==> src/rtl/tick_sched_pkg.sv <==
// Shared types and default widths for the tick scheduler.
package tick_sched_pkg;

    // Control states: idle, counting, counting with a new divide value queued.
    typedef enum logic [1:0] {
        IDLE   = 2'd0,
        RUN    = 2'd1,
        UPDATE = 2'd2
    } sched_state_t;

    localparam int SCHED_W  = 26;
    localparam int SCHED_TW = 16;

endpackage

==> src/rtl/tick_scheduler.sv <==
// Programmable clock divider: emits a one-cycle tick and toggles clk_out every
// div_active+1 cycles. A new divide value takes effect only at a terminal count,
// and a stop request waits until clk_out is high at a terminal count so the
// output always finishes on a complete low/high period.
module tick_scheduler
    import tick_sched_pkg::*;
#(
    parameter int             W           = SCHED_W,
    parameter logic [W-1:0]   DEFAULT_DIV = 26'd49999999,
    parameter int             TW          = SCHED_TW
) (
    input  logic          clk_in,
    input  logic          rst_n,
    input  logic          start,
    input  logic          stop,
    input  logic          cfg_valid,
    input  logic [W-1:0]  cfg_div,
    output logic          cfg_ready,
    output logic          busy,
    output logic          tick,
    output logic          clk_out,
    output logic [TW-1:0] tick_cnt
);

    sched_state_t  state_q, state_d;
    logic [W-1:0]  q_q, q_d;
    logic [W-1:0]  div_active_q, div_active_d;
    logic [W-1:0]  div_pending_q, div_pending_d;
    logic          stop_pend_q, stop_pend_d;
    logic          clk_out_q, clk_out_d;
    logic          tick_q, tick_d;
    logic [TW-1:0] tick_cnt_q, tick_cnt_d;
    logic          cfg_fire;
    logic          terminal;

    assign busy      = (state_q != IDLE);
    assign cfg_ready = (state_q != UPDATE);
    assign tick      = tick_q;
    assign clk_out   = clk_out_q;
    assign tick_cnt  = tick_cnt_q;

    // Next-state and datapath update; tick is precomputed so it is high during the terminal cycle itself.
    always_comb begin
        state_d       = state_q;
        q_d           = q_q;
        div_active_d  = div_active_q;
        div_pending_d = div_pending_q;
        stop_pend_d   = stop_pend_q;
        clk_out_d     = clk_out_q;
        tick_cnt_d    = tick_cnt_q;
        cfg_fire      = cfg_valid && cfg_ready;
        terminal      = busy && (q_q == div_active_q);

        case (state_q)
            IDLE: begin
                q_d         = '0;
                clk_out_d   = 1'b0;
                stop_pend_d = 1'b0;
                if (cfg_fire) begin
                    div_active_d = cfg_div;
                end
                if (start && !stop) begin
                    state_d = RUN;
                end
            end
            RUN, UPDATE: begin
                if (stop) begin
                    stop_pend_d = 1'b1;
                end
                if (state_q == RUN && cfg_fire) begin
                    div_pending_d = cfg_div;
                    state_d       = UPDATE;
                end
                if (terminal) begin
                    q_d        = '0;
                    tick_cnt_d = tick_cnt_q + 1'b1;
                    if (state_q == UPDATE) begin
                        div_active_d = div_pending_q;
                        state_d      = RUN;
                    end
                    if (stop_pend_q && clk_out_q) begin
                        // A value accepted on this very edge would otherwise be lost on the way to IDLE.
                        if (state_q == RUN && cfg_fire) begin
                            div_active_d = cfg_div;
                        end
                        clk_out_d   = 1'b0;
                        stop_pend_d = 1'b0;
                        state_d     = IDLE;
                    end else begin
                        clk_out_d = !clk_out_q;
                    end
                end else begin
                    q_d = q_q + 1'b1;
                end
            end
            default: begin
                state_d = IDLE;
            end
        endcase

        tick_d = (state_d != IDLE) && (q_d == div_active_d);
    end

    // State and datapath registers with asynchronous active-low reset.
    always_ff @(posedge clk_in or negedge rst_n) begin
        if (!rst_n) begin
            state_q       <= IDLE;
            q_q           <= '0;
            div_active_q  <= DEFAULT_DIV;
            div_pending_q <= DEFAULT_DIV;
            stop_pend_q   <= 1'b0;
            clk_out_q     <= 1'b0;
            tick_q        <= 1'b0;
            tick_cnt_q    <= '0;
        end else begin
            state_q       <= state_d;
            q_q           <= q_d;
            div_active_q  <= div_active_d;
            div_pending_q <= div_pending_d;
            stop_pend_q   <= stop_pend_d;
            clk_out_q     <= clk_out_d;
            tick_q        <= tick_d;
            tick_cnt_q    <= tick_cnt_d;
        end
    end

endmodule

==> config.mk <==
export PLATFORM = asap7
export DESIGN_NAME = tick_scheduler
export DESIGN_NICKNAME = d
export VERILOG_FILES = /design/src/rtl/tick_sched_pkg.sv /design/src/rtl/tick_scheduler.sv
export SDC_FILE = /design/constraint.sdc
export NUM_CORES = 1
export LEC_CHECK = 0
export BUFFER_PORTS_ARGS = -buffer_cell BUFx2_ASAP7_75t_R
export CELL_PAD_IN_SITES_DETAIL_PLACEMENT = 0
export CELL_PAD_IN_SITES_GLOBAL_PLACEMENT = 1
export CORE_ASPECT_RATIO = 1.75
export CORE_MARGIN = 2
export CORE_UTILIZATION = 45
export CORNER = BC
export DETAILED_ROUTE_END_ITERATION = 10
export MAX_ROUTING_LAYER = M5
export PLACE_DENSITY_LB_ADDON = 0.1
export SYNTH_ARGS = -nofsm -noshare
export SYNTH_HDL_FRONTEND = slang
export SYNTH_SLANG_ARGS = --single-unit
==> constraint.sdc <==
# times in ps, capacitances in fF
create_clock -name clk_in -period 340 [get_ports clk_in]
set_clock_uncertainty 20 [all_clocks]
set_input_delay 85 -clock clk_in [delete_from_list [all_inputs] [get_ports clk_in]]
set_output_delay 85 -clock clk_in [all_outputs]
set_load 1 [all_outputs]
==> asap7_excerpts/config.mk <==
# Excerpt of asap7/config.mk
# A value set with ?= is a default, which the design's own settings replace.
export DONT_USE_CELLS          = *x1p*_ASAP7* *xp*_ASAP7*
export DONT_USE_CELLS          += SDF* ICG*
export IO_PLACER_H             ?= M4
export IO_PLACER_V             ?= M5
export MIN_ROUTING_LAYER       ?= M2
export MIN_CLK_ROUTING_LAYER   ?= M4
export MAX_ROUTING_LAYER       ?= M7
==> asap7_excerpts/tech.lef <==
# Excerpt of asap7/lef/asap7_tech_1x_201209.lef
LAYER M2
  TYPE ROUTING ;
  DIRECTION HORIZONTAL ;
  WIDTH 0.018 ;
  PITCH 0.045 0.036 ;
END M2
LAYER M3
  TYPE ROUTING ;
  DIRECTION VERTICAL ;
  PITCH 0.036 ;
  WIDTH 0.018 ;
END M3
LAYER M4
  TYPE ROUTING ;
  DIRECTION HORIZONTAL ;
  PITCH 0.048 ;
  WIDTH 0.024 ;
END M4
LAYER M5
  TYPE ROUTING ;
  DIRECTION VERTICAL ;
  PITCH 0.048 ;
  WIDTH 0.024 ;
END M5
LAYER M6
  TYPE ROUTING ;
  DIRECTION HORIZONTAL ;
  PITCH 0.064 ;
  WIDTH 0.032 ;
END M6
LAYER M7
  TYPE ROUTING ;
  DIRECTION VERTICAL ;
  PITCH 0.064 ;
  WIDTH 0.032 ;
  TYPE ROUTING ;
  DIRECTION VERTICAL ;
END M7
# Excerpt of asap7/lef/asap7sc7p5t_28_R_1x_220121a.lef
SITE asap7sc7p5t
  CLASS CORE ;
  SIZE 0.054 BY 0.270 ;
END asap7sc7p5t
==> asap7_excerpts/setRC.tcl <==
# Excerpt of asap7/setRC.tcl
# kohm/um and fF/um, for estimates until the routed wires are extracted.
set_layer_rc -layer M2 -resistance 4.62311E-02 -capacitance 1.84542E-01
set_layer_rc -layer M3 -resistance 3.63251E-02 -capacitance 1.53955E-01
set_layer_rc -layer M4 -resistance 2.03083E-02 -capacitance 1.89434E-01
set_layer_rc -layer M5 -resistance 1.93005E-02 -capacitance 1.71593E-01
set_layer_rc -layer M6 -resistance 1.18619E-02 -capacitance 1.76146E-01
set_layer_rc -layer M7 -resistance 1.25311E-02 -capacitance 1.47030E-01
set_wire_rc -signal -resistance 3.23151E-02 -capacitance 1.73323E-01
set_wire_rc -clock -resistance 5.13971E-02 -capacitance 1.44549E-01
==> asap7_excerpts/cells.lib <==
/* Parts of the Liberty data used for synthesis and timing (excerpt, values as in the source). It
   holds, for a selection of cell families, the type with the most total area after synthesis. Some
   cells of the worst setup path after layout are included. Delay tables are given for some arcs of
   that path, cut to the rows and columns near its slews and loads. Of an arc's conditions, only
   those that set its delay on the path are kept. The other tables are samples, cut to their first
   index points. Units and nominal conditions, the same in each file, are given once. Everything
   else is left out. */
/* asap7/lib/NLDM/asap7sc7p5t_AO_RVT_FF_nldm_211120.lib.gz */
library (asap7sc7p5t_AO_RVT_FF_nldm_211120) {
  delay_model : table_lookup;
  capacitive_load_unit (1,ff);
  leakage_power_unit : "1pW";
  time_unit : "1ps";
  voltage_unit : "1V";
  input_threshold_pct_fall : 50;
  input_threshold_pct_rise : 50;
  nom_temperature : 0;
  nom_voltage : 0.77;
  output_threshold_pct_fall : 50;
  output_threshold_pct_rise : 50;
  slew_lower_threshold_pct_fall : 10;
  slew_lower_threshold_pct_rise : 10;
  slew_upper_threshold_pct_fall : 90;
  slew_upper_threshold_pct_rise : 90;
  operating_conditions (PVT_0P77V_0C) {
    process : 1;
    temperature : 0;
    voltage : 0.77;
  }
  lu_table_template (delay_template_7x7_x1) {
    variable_1 : input_net_transition;
    variable_2 : total_output_net_capacitance;
  }
  cell (AO21x1_ASAP7_75t_R) {
    area : 0.08748;
    leakage_power () {
      value : 82.0151;
    }
    pin (Y) {
      direction : output;
      function : "(A1 * A2) + (B)";
    }
    pin (A1) {
      direction : input;
      capacitance : 0.620008;
    }
    pin (A2) {
      direction : input;
      capacitance : 0.634173;
    }
    pin (B) {
      direction : input;
      capacitance : 0.634463;
    }
  }
  cell (AO221x2_ASAP7_75t_R) {
    area : 0.16038;
    pin (Y) {
      direction : output;
      function : "(A1 * A2) + (B1 * B2) + (C)";
      timing () {
        related_pin : "C";
        timing_sense : positive_unate;
        timing_type : combinational;
        when : "(A1 * !A2 * B1 * !B2)";
        cell_fall (delay_template_7x7_x1) {
          index_1 ("5, 10");
          index_2 ("1.44, 2.88, 5.76");
          values ( \
            "25.6064, 28.5583, 33.2913", \
            "26.7387, 29.6882, 34.4328" \
          );
        }
      }
    }
    pin (A1) {
      direction : input;
      capacitance : 0.523944;
    }
    pin (A2) {
      direction : input;
      capacitance : 0.489429;
    }
    pin (B1) {
      direction : input;
      capacitance : 0.570629;
    }
    pin (B2) {
      direction : input;
      capacitance : 0.537131;
    }
    pin (C) {
      direction : input;
      capacitance : 0.533998;
    }
  }
}
/* asap7/lib/NLDM/asap7sc7p5t_SIMPLE_RVT_FF_nldm_211120.lib.gz */
library (asap7sc7p5t_SIMPLE_RVT_FF_nldm_250407) {
  lu_table_template (delay_template_7x7) {
    variable_1 : input_net_transition;
    variable_2 : total_output_net_capacitance;
  }
  power_lut_template (power_template_7x7) {
    variable_1 : input_transition_time;
    variable_2 : total_output_net_capacitance;
  }
  cell (NOR2x1_ASAP7_75t_R) {
    area : 0.08748;
    cell_leakage_power : 45.8729;
    leakage_power () {
      value : 45.8729;
    }
    pin (Y) {
      direction : output;
      function : "(!A * !B)";
    }
    pin (A) {
      direction : input;
      capacitance : 1.08944;
    }
    pin (B) {
      direction : input;
      capacitance : 1.10419;
    }
  }
  cell (OR3x2_ASAP7_75t_R) {
    area : 0.10206;
    pin (Y) {
      direction : output;
      function : "(A) + (B) + (C)";
      timing () {
        related_pin : "A";
        timing_sense : positive_unate;
        timing_type : combinational;
        cell_fall (delay_template_7x7) {
          index_1 ("5, 10, 20");
          index_2 ("1.44, 2.88");
          values ( \
            "22.7368, 25.6574", \
            "23.9562, 26.8677", \
            "26.8068, 29.7121" \
          );
        }
      }
      timing () {
        related_pin : "C";
        timing_sense : positive_unate;
        timing_type : combinational;
        cell_fall (delay_template_7x7) {
          index_1 ("10, 20");
          index_2 ("1.44, 2.88");
          values ( \
            "25.3237, 28.2422", \
            "27.023, 29.9376" \
          );
        }
      }
    }
    pin (A) {
      direction : input;
      capacitance : 0.654571;
    }
    pin (B) {
      direction : input;
      capacitance : 0.613134;
    }
    pin (C) {
      direction : input;
      capacitance : 0.643408;
    }
  }
  cell (OR4x2_ASAP7_75t_R) {
    area : 0.11664;
    pin (Y) {
      direction : output;
      function : "(A) + (B) + (C) + (D)";
      timing () {
        related_pin : "A";
        timing_sense : positive_unate;
        timing_type : combinational;
        cell_fall (delay_template_7x7) {
          index_1 ("10, 20, 40");
          index_2 ("1.44, 2.88, 5.76");
          values ( \
            "28.9466, 32.2239, 37.4677", \
            "31.5545, 34.8224, 40.0703", \
            "37.1811, 40.4556, 45.665" \
          );
        }
      }
    }
    pin (A) {
      direction : input;
      capacitance : 0.656953;
    }
    pin (B) {
      direction : input;
      capacitance : 0.61397;
    }
    pin (C) {
      direction : input;
      capacitance : 0.611683;
    }
    pin (D) {
      direction : input;
      capacitance : 0.629715;
    }
  }
  cell (XNOR2x1_ASAP7_75t_R) {
    area : 0.17496;
    pin (Y) {
      direction : output;
      function : "(A * B) + (!A * !B)";
      timing () {
        related_pin : "B";
        timing_sense : non_unate;
        timing_type : combinational;
        cell_rise (delay_template_7x7) {
          index_1 ("5, 10, 20");
          index_2 ("0.72, 1.44, 2.88");
          values ( \
            "7.48955, 9.42992, 13.1912", \
            "8.69749, 10.626, 14.3929", \
            "10.4827, 12.7339, 16.782" \
          );
        }
      }
    }
    pin (A) {
      direction : input;
      capacitance : 1.68122;
    }
    pin (B) {
      direction : input;
      capacitance : 1.69924;
    }
  }
  cell (XNOR2x2_ASAP7_75t_R) {
    area : 0.16038;
    cell_leakage_power : 154.365;
    leakage_power () {
      value : 154.365;
    }
    pin (Y) {
      direction : output;
      function : "(A * B) + (!A * !B)";
      internal_power () {
        related_pin : "B";
        rise_power (power_template_7x7) {
          index_1 ("5, 10");
          index_2 ("1.44, 2.88, 5.76");
          values ( \
            "1.28126, 1.30148, 1.31864", \
            "1.26902, 1.28803, 1.30624" \
          );
        }
      }
    }
    pin (A) {
      direction : input;
      capacitance : 1.08224;
    }
    pin (B) {
      direction : input;
      capacitance : 1.01434;
    }
  }
  cell (XOR2x2_ASAP7_75t_R) {
    area : 0.16038;
    pin (Y) {
      direction : output;
      function : "(A * !B) + (!A * B)";
      timing () {
        related_pin : "B";
        timing_sense : positive_unate;
        timing_type : combinational;
        when : "!A";
        cell_fall (delay_template_7x7) {
          index_1 ("20, 40");
          index_2 ("1.44, 2.88, 5.76");
          values ( \
            "22.293, 24.8665, 29.104", \
            "26.215, 28.8467, 33.1533" \
          );
        }
      }
    }
    pin (A) {
      direction : input;
      capacitance : 0.995826;
    }
    pin (B) {
      direction : input;
      capacitance : 1.08174;
    }
  }
}
/* asap7/lib/NLDM/asap7sc7p5t_SEQ_RVT_FF_nldm_220123.lib */
library (asap7sc7p5t_SEQ_RVT_FF_nldm_220123) {
  lu_table_template (delay_template_7x7) {
    variable_1 : input_net_transition;
    variable_2 : total_output_net_capacitance;
  }
  power_lut_template (passive_power_template_7x1) {
    variable_1 : input_transition_time;
  }
  cell (DFFASRHQNx1_ASAP7_75t_R) {
    area : 0.37908;
    leakage_power () {
      value : 190.671;
    }
    pin (QN) {
      direction : output;
      function : "IQN";
      timing () {
        related_pin : "CLK";
        timing_sense : non_unate;
        timing_type : rising_edge;
        cell_fall (delay_template_7x7) {
          index_1 ("20, 40");
          index_2 ("2.88, 5.76");
          values ( \
            "51.0991, 60.73", \
            "55.2367, 64.8754" \
          );
        }
      }
    }
    pin (CLK) {
      direction : input;
      capacitance : 0.503152;
      internal_power () {
        when : "(!D * !RESETN * !SETN * !QN)";
        rise_power (passive_power_template_7x1) {
          index_1 ("5, 10, 20");
          values ( \
            "0.3345, 0.32966, 0.324972" \
          );
        }
      }
    }
    pin (D) {
      direction : input;
      capacitance : 0.623429;
    }
    pin (RESETN) {
      direction : input;
      capacitance : 0.802909;
    }
    pin (SETN) {
      direction : input;
      capacitance : 1.16446;
    }
    ff (IQN,IQNN) {
      clear : "!SETN";
      clocked_on : "CLK";
      next_state : "!D";
      preset : "!RESETN";
    }
  }
}
Yosys cells after proc, flatten, opt, wreduce, memory -nomap -nowiden
Index checks and enable logic that the tools add are counted.
{"block": "op_classes", "n_reduce_logical": 16, "add_sub_neg": 2, "mux": 21, "eq_ne": 6}
{"op": "2-to-1 mux 26 bit", "count": 6}
{"op": "one-hot mux 26 bit (2 select lines)", "count": 2}
{"op": "== test 26 bit", "count": 2}
{"op": "adder 26 x 1 -> 26 bit, second input constant", "count": 1}
{"op": "adder 16 x 1 -> 16 bit, second input constant", "count": 1}
{"op": "2-to-1 mux 2 bit", "count": 5}
{"op": "logical AND 1 bit", "count": 6}
{"op": "AND reduction 2 bit", "count": 3}
{"op": "nonzero test 2 bit", "count": 3}
{"op": "2-to-1 mux 1 bit", "count": 5}
{"op": "!= test 2 bit, second input constant", "count": 2}
{"op": "one-hot mux 1 bit (2 select lines)", "count": 2}
{"op": "one-hot mux 2 bit (2 select lines)", "count": 1}
{"op": "== test 2 x 1 -> 1 bit, second input constant", "count": 1}
{"op": "== test 2 bit, second input constant", "count": 1}
{"op": "logical NOT 1 bit", "count": 2}
{"op": "logical NOT 2 bit", "count": 1}
{"op": "OR reduction 2 bit", "count": 1}
{"block": "totals", "register_bits": 99, "out_inout_bits": 20}

Logic depth before layout (Yosys ltp)
{"block": "depth", "ltp_word": 10, "depth_mapped": 14, "depth_no_buf": 11}

Worst setup path before layout
No wires, ideal clock.
{"block": "synth_path", "path_type": "register to register", "from": "reg q_q[23]", "to": "reg tick_cnt_q[15], in the netlist tick_cnt[15]", "n_path_buf": 1, "slack_ps": -42.3, "arrival_time_ps": 347.1, "period_less_slack_ps": 382.3, "stages_incl_launch_ff": 12, "cell_sequence": "DFFASRHQNx1 -> BUFx6f -> XOR2x1 -> OR4x1 -> OR3x2 -> OR3x2 -> OR4x2 -> OR3x2 -> OR4x2 -> OR4x2 -> OR3x2 -> XNOR2x1"}
{"block": "synth_via", "elab_chain_len": 3}
{"item": "start: declaration", "line": "tick_scheduler.sv:26", "source": "logic [W-1:0] q_q, q_d;"}
{"item": "start signal: assignment", "line": "tick_scheduler.sv:117", "source": "q_q <= q_d;"}
{"item": "== test 26 bit", "line": "tick_scheduler.sv:52", "source": "terminal = busy && (q_q == div_active_q);"}
{"item": "logical AND 1 bit", "line": "tick_scheduler.sv:52"}
{"item": "AND reduction 2 bit (no line)"}
{"item": "end signal: assignment", "line": "tick_scheduler.sv:123", "source": "tick_cnt_q <= tick_cnt_d;"}
{"item": "end: declaration", "line": "tick_scheduler.sv:32", "source": "logic [TW-1:0] tick_cnt_q, tick_cnt_d;"}
No other way between the ends.
A chain may end at the register's enable or synchronous reset.

Worst setup path in the final report
{"block": "layout_path", "from": "reg div_active_q[12]", "to": "reg tick_cnt_q[15], in the netlist tick_cnt[15]"}
{"block": "layout_via", "elab_chain_len": 3}
{"item": "start: declaration", "line": "tick_scheduler.sv:27", "source": "logic [W-1:0] div_active_q, div_active_d;"}
{"item": "start signal: assignment", "line": "tick_scheduler.sv:118", "source": "div_active_q <= div_active_d;"}
{"item": "== test 26 bit", "line": "tick_scheduler.sv:52"}
{"item": "logical AND 1 bit", "line": "tick_scheduler.sv:52"}
{"item": "AND reduction 2 bit (no line)"}
No other way between the ends.

The excerpt's cells in the synthesized netlist
{"cell_type": "DFFASRHQNx1", "count": 99, "total_area_um2": 37.529}
{"cell_type": "XNOR2x2", "count": 48, "total_area_um2": 7.698}
{"cell_type": "AO21x1", "count": 72, "total_area_um2": 6.299}
{"cell_type": "NOR2x1", "count": 50, "total_area_um2": 4.374}
{"cell_type": "XOR2x2", "count": 10, "total_area_um2": 1.604}
{"cell_type": "OR4x2", "count": 5, "total_area_um2": 0.583}
{"cell_type": "OR3x2", "count": 4, "total_area_um2": 0.408}
{"cell_type": "AO221x2", "count": 2, "total_area_um2": 0.321}
{"cell_type": "XNOR2x1", "count": 1, "total_area_um2": 0.175}
{"cell_type": "types not in the excerpt (37)", "count": 367, "total_area_um2": 36.581}
{"cell_type": "all cells", "count": 658, "total_area_um2": 95.572}

Slew, load and delay along the final worst setup path
Extracted parasitics: loads include the wires, and delays are computed at the effective capacitance, not at the whole load.
{"block": "layout_launch", "path_type": "register to register", "launch_clock_arrival_ps": 50.8}
{"cell_type": "DFFASRHQNx1", "arc": "CLK to QN", "edges": "rise to fall", "wire_delay_in_ps": 0.0, "input_slew_ps": 23.5, "fanout": 2, "load_fF": 3.08, "arc_delay_ps": 52.2}
{"cell_type": "XOR2x2", "arc": "B to Y", "edges": "fall to fall", "wire_delay_in_ps": 0.7, "input_slew_ps": 28.6, "fanout": 1, "load_fF": 0.81, "arc_delay_ps": 22.8}
{"cell_type": "AO221x2", "arc": "C to Y", "edges": "fall to fall", "wire_delay_in_ps": 0.1, "input_slew_ps": 7.2, "fanout": 2, "load_fF": 3.65, "arc_delay_ps": 30.2}
{"cell_type": "OR3x2", "arc": "C to Y", "edges": "fall to fall", "wire_delay_in_ps": 0.2, "input_slew_ps": 16.4, "fanout": 2, "load_fF": 2.08, "arc_delay_ps": 27.7}
{"cell_type": "OR3x2", "arc": "B to Y", "edges": "fall to fall", "wire_delay_in_ps": 0.1, "input_slew_ps": 11.9, "fanout": 2, "load_fF": 2.31, "arc_delay_ps": 27.0}
{"cell_type": "OR4x2", "arc": "A to Y", "edges": "fall to fall", "wire_delay_in_ps": 0.4, "input_slew_ps": 12.7, "fanout": 2, "load_fF": 1.59, "arc_delay_ps": 29.9}
{"cell_type": "OR3x2", "arc": "C to Y", "edges": "fall to fall", "wire_delay_in_ps": 0.2, "input_slew_ps": 12.4, "fanout": 2, "load_fF": 1.77, "arc_delay_ps": 26.3}
{"cell_type": "OR4x2", "arc": "C to Y", "edges": "fall to fall", "wire_delay_in_ps": 0.3, "input_slew_ps": 11.3, "fanout": 2, "load_fF": 1.82, "arc_delay_ps": 33.1}
{"cell_type": "OR4x2", "arc": "C to Y", "edges": "fall to fall", "wire_delay_in_ps": 0.2, "input_slew_ps": 13.3, "fanout": 3, "load_fF": 3.25, "arc_delay_ps": 36.4}
{"cell_type": "OR3x2", "arc": "A to Y", "edges": "fall to fall", "wire_delay_in_ps": 0.5, "input_slew_ps": 17.4, "fanout": 2, "load_fF": 2.64, "arc_delay_ps": 28.4}
{"cell_type": "XNOR2x1", "arc": "B to Y", "edges": "fall to rise", "wire_delay_in_ps": 0.2, "input_slew_ps": 13.6, "fanout": 1, "load_fF": 0.76, "arc_delay_ps": 9.4}
{"block": "layout_path_end", "arrival_time_ps": 377.2, "t_required_ps": 358.6, "slack_ps": -18.7}

==> impl_metrics.env <==
export IMPL_design_die_area_um2=350
export IMPL_worstPathRequired_ps=359
export IMPL_yosys_area_top_type="DFFASRHQNx1"
export IMPL_rows=70
export IMPL_gp_congestion=0.674
export IMPL_post_synth_top_count_cell="DFFASRHQNx1"
export IMPL_total_power_mw=2.35
export IMPL_syn_area_um2=95.6
export IMPL_cts_max_path_buffers=2
export IMPL_ys_flop_type="DFFASRHQNx1"
export IMPL_finalMaxSlewViolations=0
export IMPL_status="finished with violations"
export IMPL_setup_ws_ps=-18.7
export IMPL_die_w_um=15.0
export IMPL_leakagePower_nw=68.1
export IMPL_fmax_mhz=2790
export IMPL_cts_tree="built"
export IMPL_syn2layout_area_growth_pct=25.6
export IMPL_final_area_um2=120
export IMPL_timing_slew_headroom=0.567
export IMPL_routedWlPerCell_um=2.33
export IMPL_crit_path_end_kind="flip-flop"
export IMPL_drc=0
export IMPL_violations="negative setup slack"
export IMPL_grt_busiest_layer="M3"
export IMPL_endpoint="tick_cnt[15]"
export IMPL_synthTopCellsByCount="DFFASRHQNx1 (99), AO21x1 (72), BUFx2 (53)"
export IMPL_grt_use_m3=0.188
export IMPL_drtPass1Iterations=4
export IMPL_netlist_area_leader_share=0.393
export IMPL_grt_overflow_total=0
export IMPL_synth_warnings=1
export IMPL_drv_cap=0
export IMPL_use_m2=0.179
export IMPL_start_kind="flip-flop"
export IMPL_crit_start="div_active_q[12]"
export IMPL_layout_drive_gt1_share=0.398
export IMPL_post_dp_hpwl_um=1940
export IMPL_final_setup_viol_count=5
export IMPL_postRouteAntennaNets=0
export IMPL_via_per_inst=7.03
export IMPL_period_needed_ps=359
export IMPL_finalHoldViolations=0
export IMPL_placed_area_um2=116
export IMPL_ys_top_cells_by_area="DFFASRHQNx1 (39%), XNOR2x2 (8.1%), AO21x1 (6.6%)"
export IMPL_drt_iter0_markers=176
export IMPL_period_share=1.05
export IMPL_clock_sinks=99
export IMPL_nets=941
export IMPL_root_buffer="BUFx4"
export IMPL_arrival_ps=377
export IMPL_avgSynthCellArea_um2=0.145
export IMPL_rr_endpoint="tick_cnt[15]"
export IMPL_synthArstFlopShare=1.00
export IMPL_cts_buffers=9
export IMPL_synth_cells=658
export IMPL_grt_pass1_vias=6690
export IMPL_worstReg2RegStart="div_active_q[12]"
export IMPL_p_per_area_mw_per_mm2=19600
export IMPL_ys_types=46
export IMPL_rsz0062_at_grt="true"
export IMPL_routed_wirelength_um=2460
export IMPL_cts_max_level=3
export IMPL_worstPathMaxFanout=3
export IMPL_ir_worst_vdd_uv=9430
export IMPL_gr_usage_all_layers=0.109
export IMPL_die_y_um=23.3
export IMPL_use_m4=0.0187
export IMPL_critPathKind="reg2reg"
export IMPL_initial_utilization=0.461
export IMPL_synth_seq_cells=99
export IMPL_worstHoldPathType="in2async"
export IMPL_rrSetupSlack_ps=-19
export IMPL_portBuffers=50
export IMPL_diodes=0
export IMPL_clk_latency_ps=53
export IMPL_floorplan_io_pins=51
export IMPL_clkTransAtPathRegs_ps=24
export IMPL_vias=7412
export IMPL_ys_seq_area_frac=0.393
export IMPL_reg2regPathDepth=10
export IMPL_grt_max_degree=49
export IMPL_grt_first_pass_wirelength_um=3730
export IMPL_coreArea_um2=207
export IMPL_worstMarginPinSlew_ps=138
[layout make-up]
class | instances | area (µm²)
clock inverter | 7 | 0.919
timing repair buffer | 199 | 17.8
inverter | 49 | 2.19
sequential | 99 | 37.5
clock buffer | 9 | 0.919
tap | 140 | 4.08
multi-input combinational | 453 | 52.3
fill | 1141 | 87.2
tie | 99 | 4.33
[worst max-delay path, cell delays in order, from the launching register on]
cell         delay (ps)
DFFASRHQNx1          52
XOR2x2               23
AO221x2              30
OR3x2                28
OR3x2                27
OR4x2                30
OR3x2                26
OR4x2                33
OR4x2                36
OR3x2                28
XNOR2x1               9
[power by group]
group | switching (mW) | leakage, nW | internal, mW
Sequential | 0.110 | 10.7 | 0.515
Clock | 0.173 | 1.24 | 0.0811
Combinational | 0.669 | 56.2 | 0.802
Total | 0.951 | 68.1 | 1.40
[registers in the layout, summed over array words and instances, names as in the netlist]
register	flops
clk_out	1
div_active_q	26
div_pending_q	26
q_q	26
state_q	2
stop_pend_q	1
tick	1
tick_cnt	16
[worst min path at each step]
stage | startpoint | end | slack (ps)
CTS | rst_n | div_pending_q[8] | 15
global placement | tick_cnt[15] | tick_cnt[15] | 22
floorplan | tick_cnt[15] | tick_cnt[15] | 22
detailed placement | tick_cnt[15] | tick_cnt[15] | 22
global route | rst_n | div_pending_q[8] | 14
finish | rst_n | div_pending_q[8] | 16
[routing by layer]
layer  vias up  wire length [µm]
M7           -                 0
M3         376              1330
M6           0                 0
M1        2719                 -
M2        4282               902
M4          35               167
M5           0                54
[per-stage QoR]
stage	util	TNS, ps	hold slack, ps	worst slack [ps]	instances
after global routing	0.579	-96.4	14.2	-21.8	1055
final	0.579	-80.6	16.0	-18.7	1055
after CTS	0.575	-71.9	15.2	-16.7	1048
after floorplan	-	-138	22.3	-39.5	756
after global placement	0.561	-69.3	22.2	-29.0	1024
after detailed placement	0.561	-77.1	22.1	-28.7	1024
[cell usage in the layout, fill, tap and decap left out, drive strengths merged, types with 21 or more instances in the layout]
| cell type | count |
|---|---|
| AND3 | 33 |
| AO21 | 72 |
| AOI211 | 21 |
| BUF | 208 |
| DFFASRHQN | 99 |
| INV | 55 |
| NAND2 | 23 |
| NOR2 | 50 |
| OA21 | 23 |
| OAI21 | 21 |
| TIEHI | 99 |
| XNOR2 | 49 |
[what timing repair did]
item	CTS	global route
gates resized for setup	5	6
setup buffers	7	6
endpoints found under the setup margin	6	6
hold buffers	0	0
pin swaps	20	10
cloned	1	1
[kinds of logic after synthesis]
| logic type | count (synthesis) | synth area share |
|---|---|---|
| XOR/XNOR | 60 | 0.101 |
| other | 1 | 0.000458 |
| AO/OA/AOI/OAI | 198 | 0.248 |
| buffers and inverters | 106 | 0.0673 |
| AND/OR/NAND/NOR | 194 | 0.191 |
| flip-flops | 99 | 0.393 |
No activity file was read; power rests on OpenSTA's default activity.
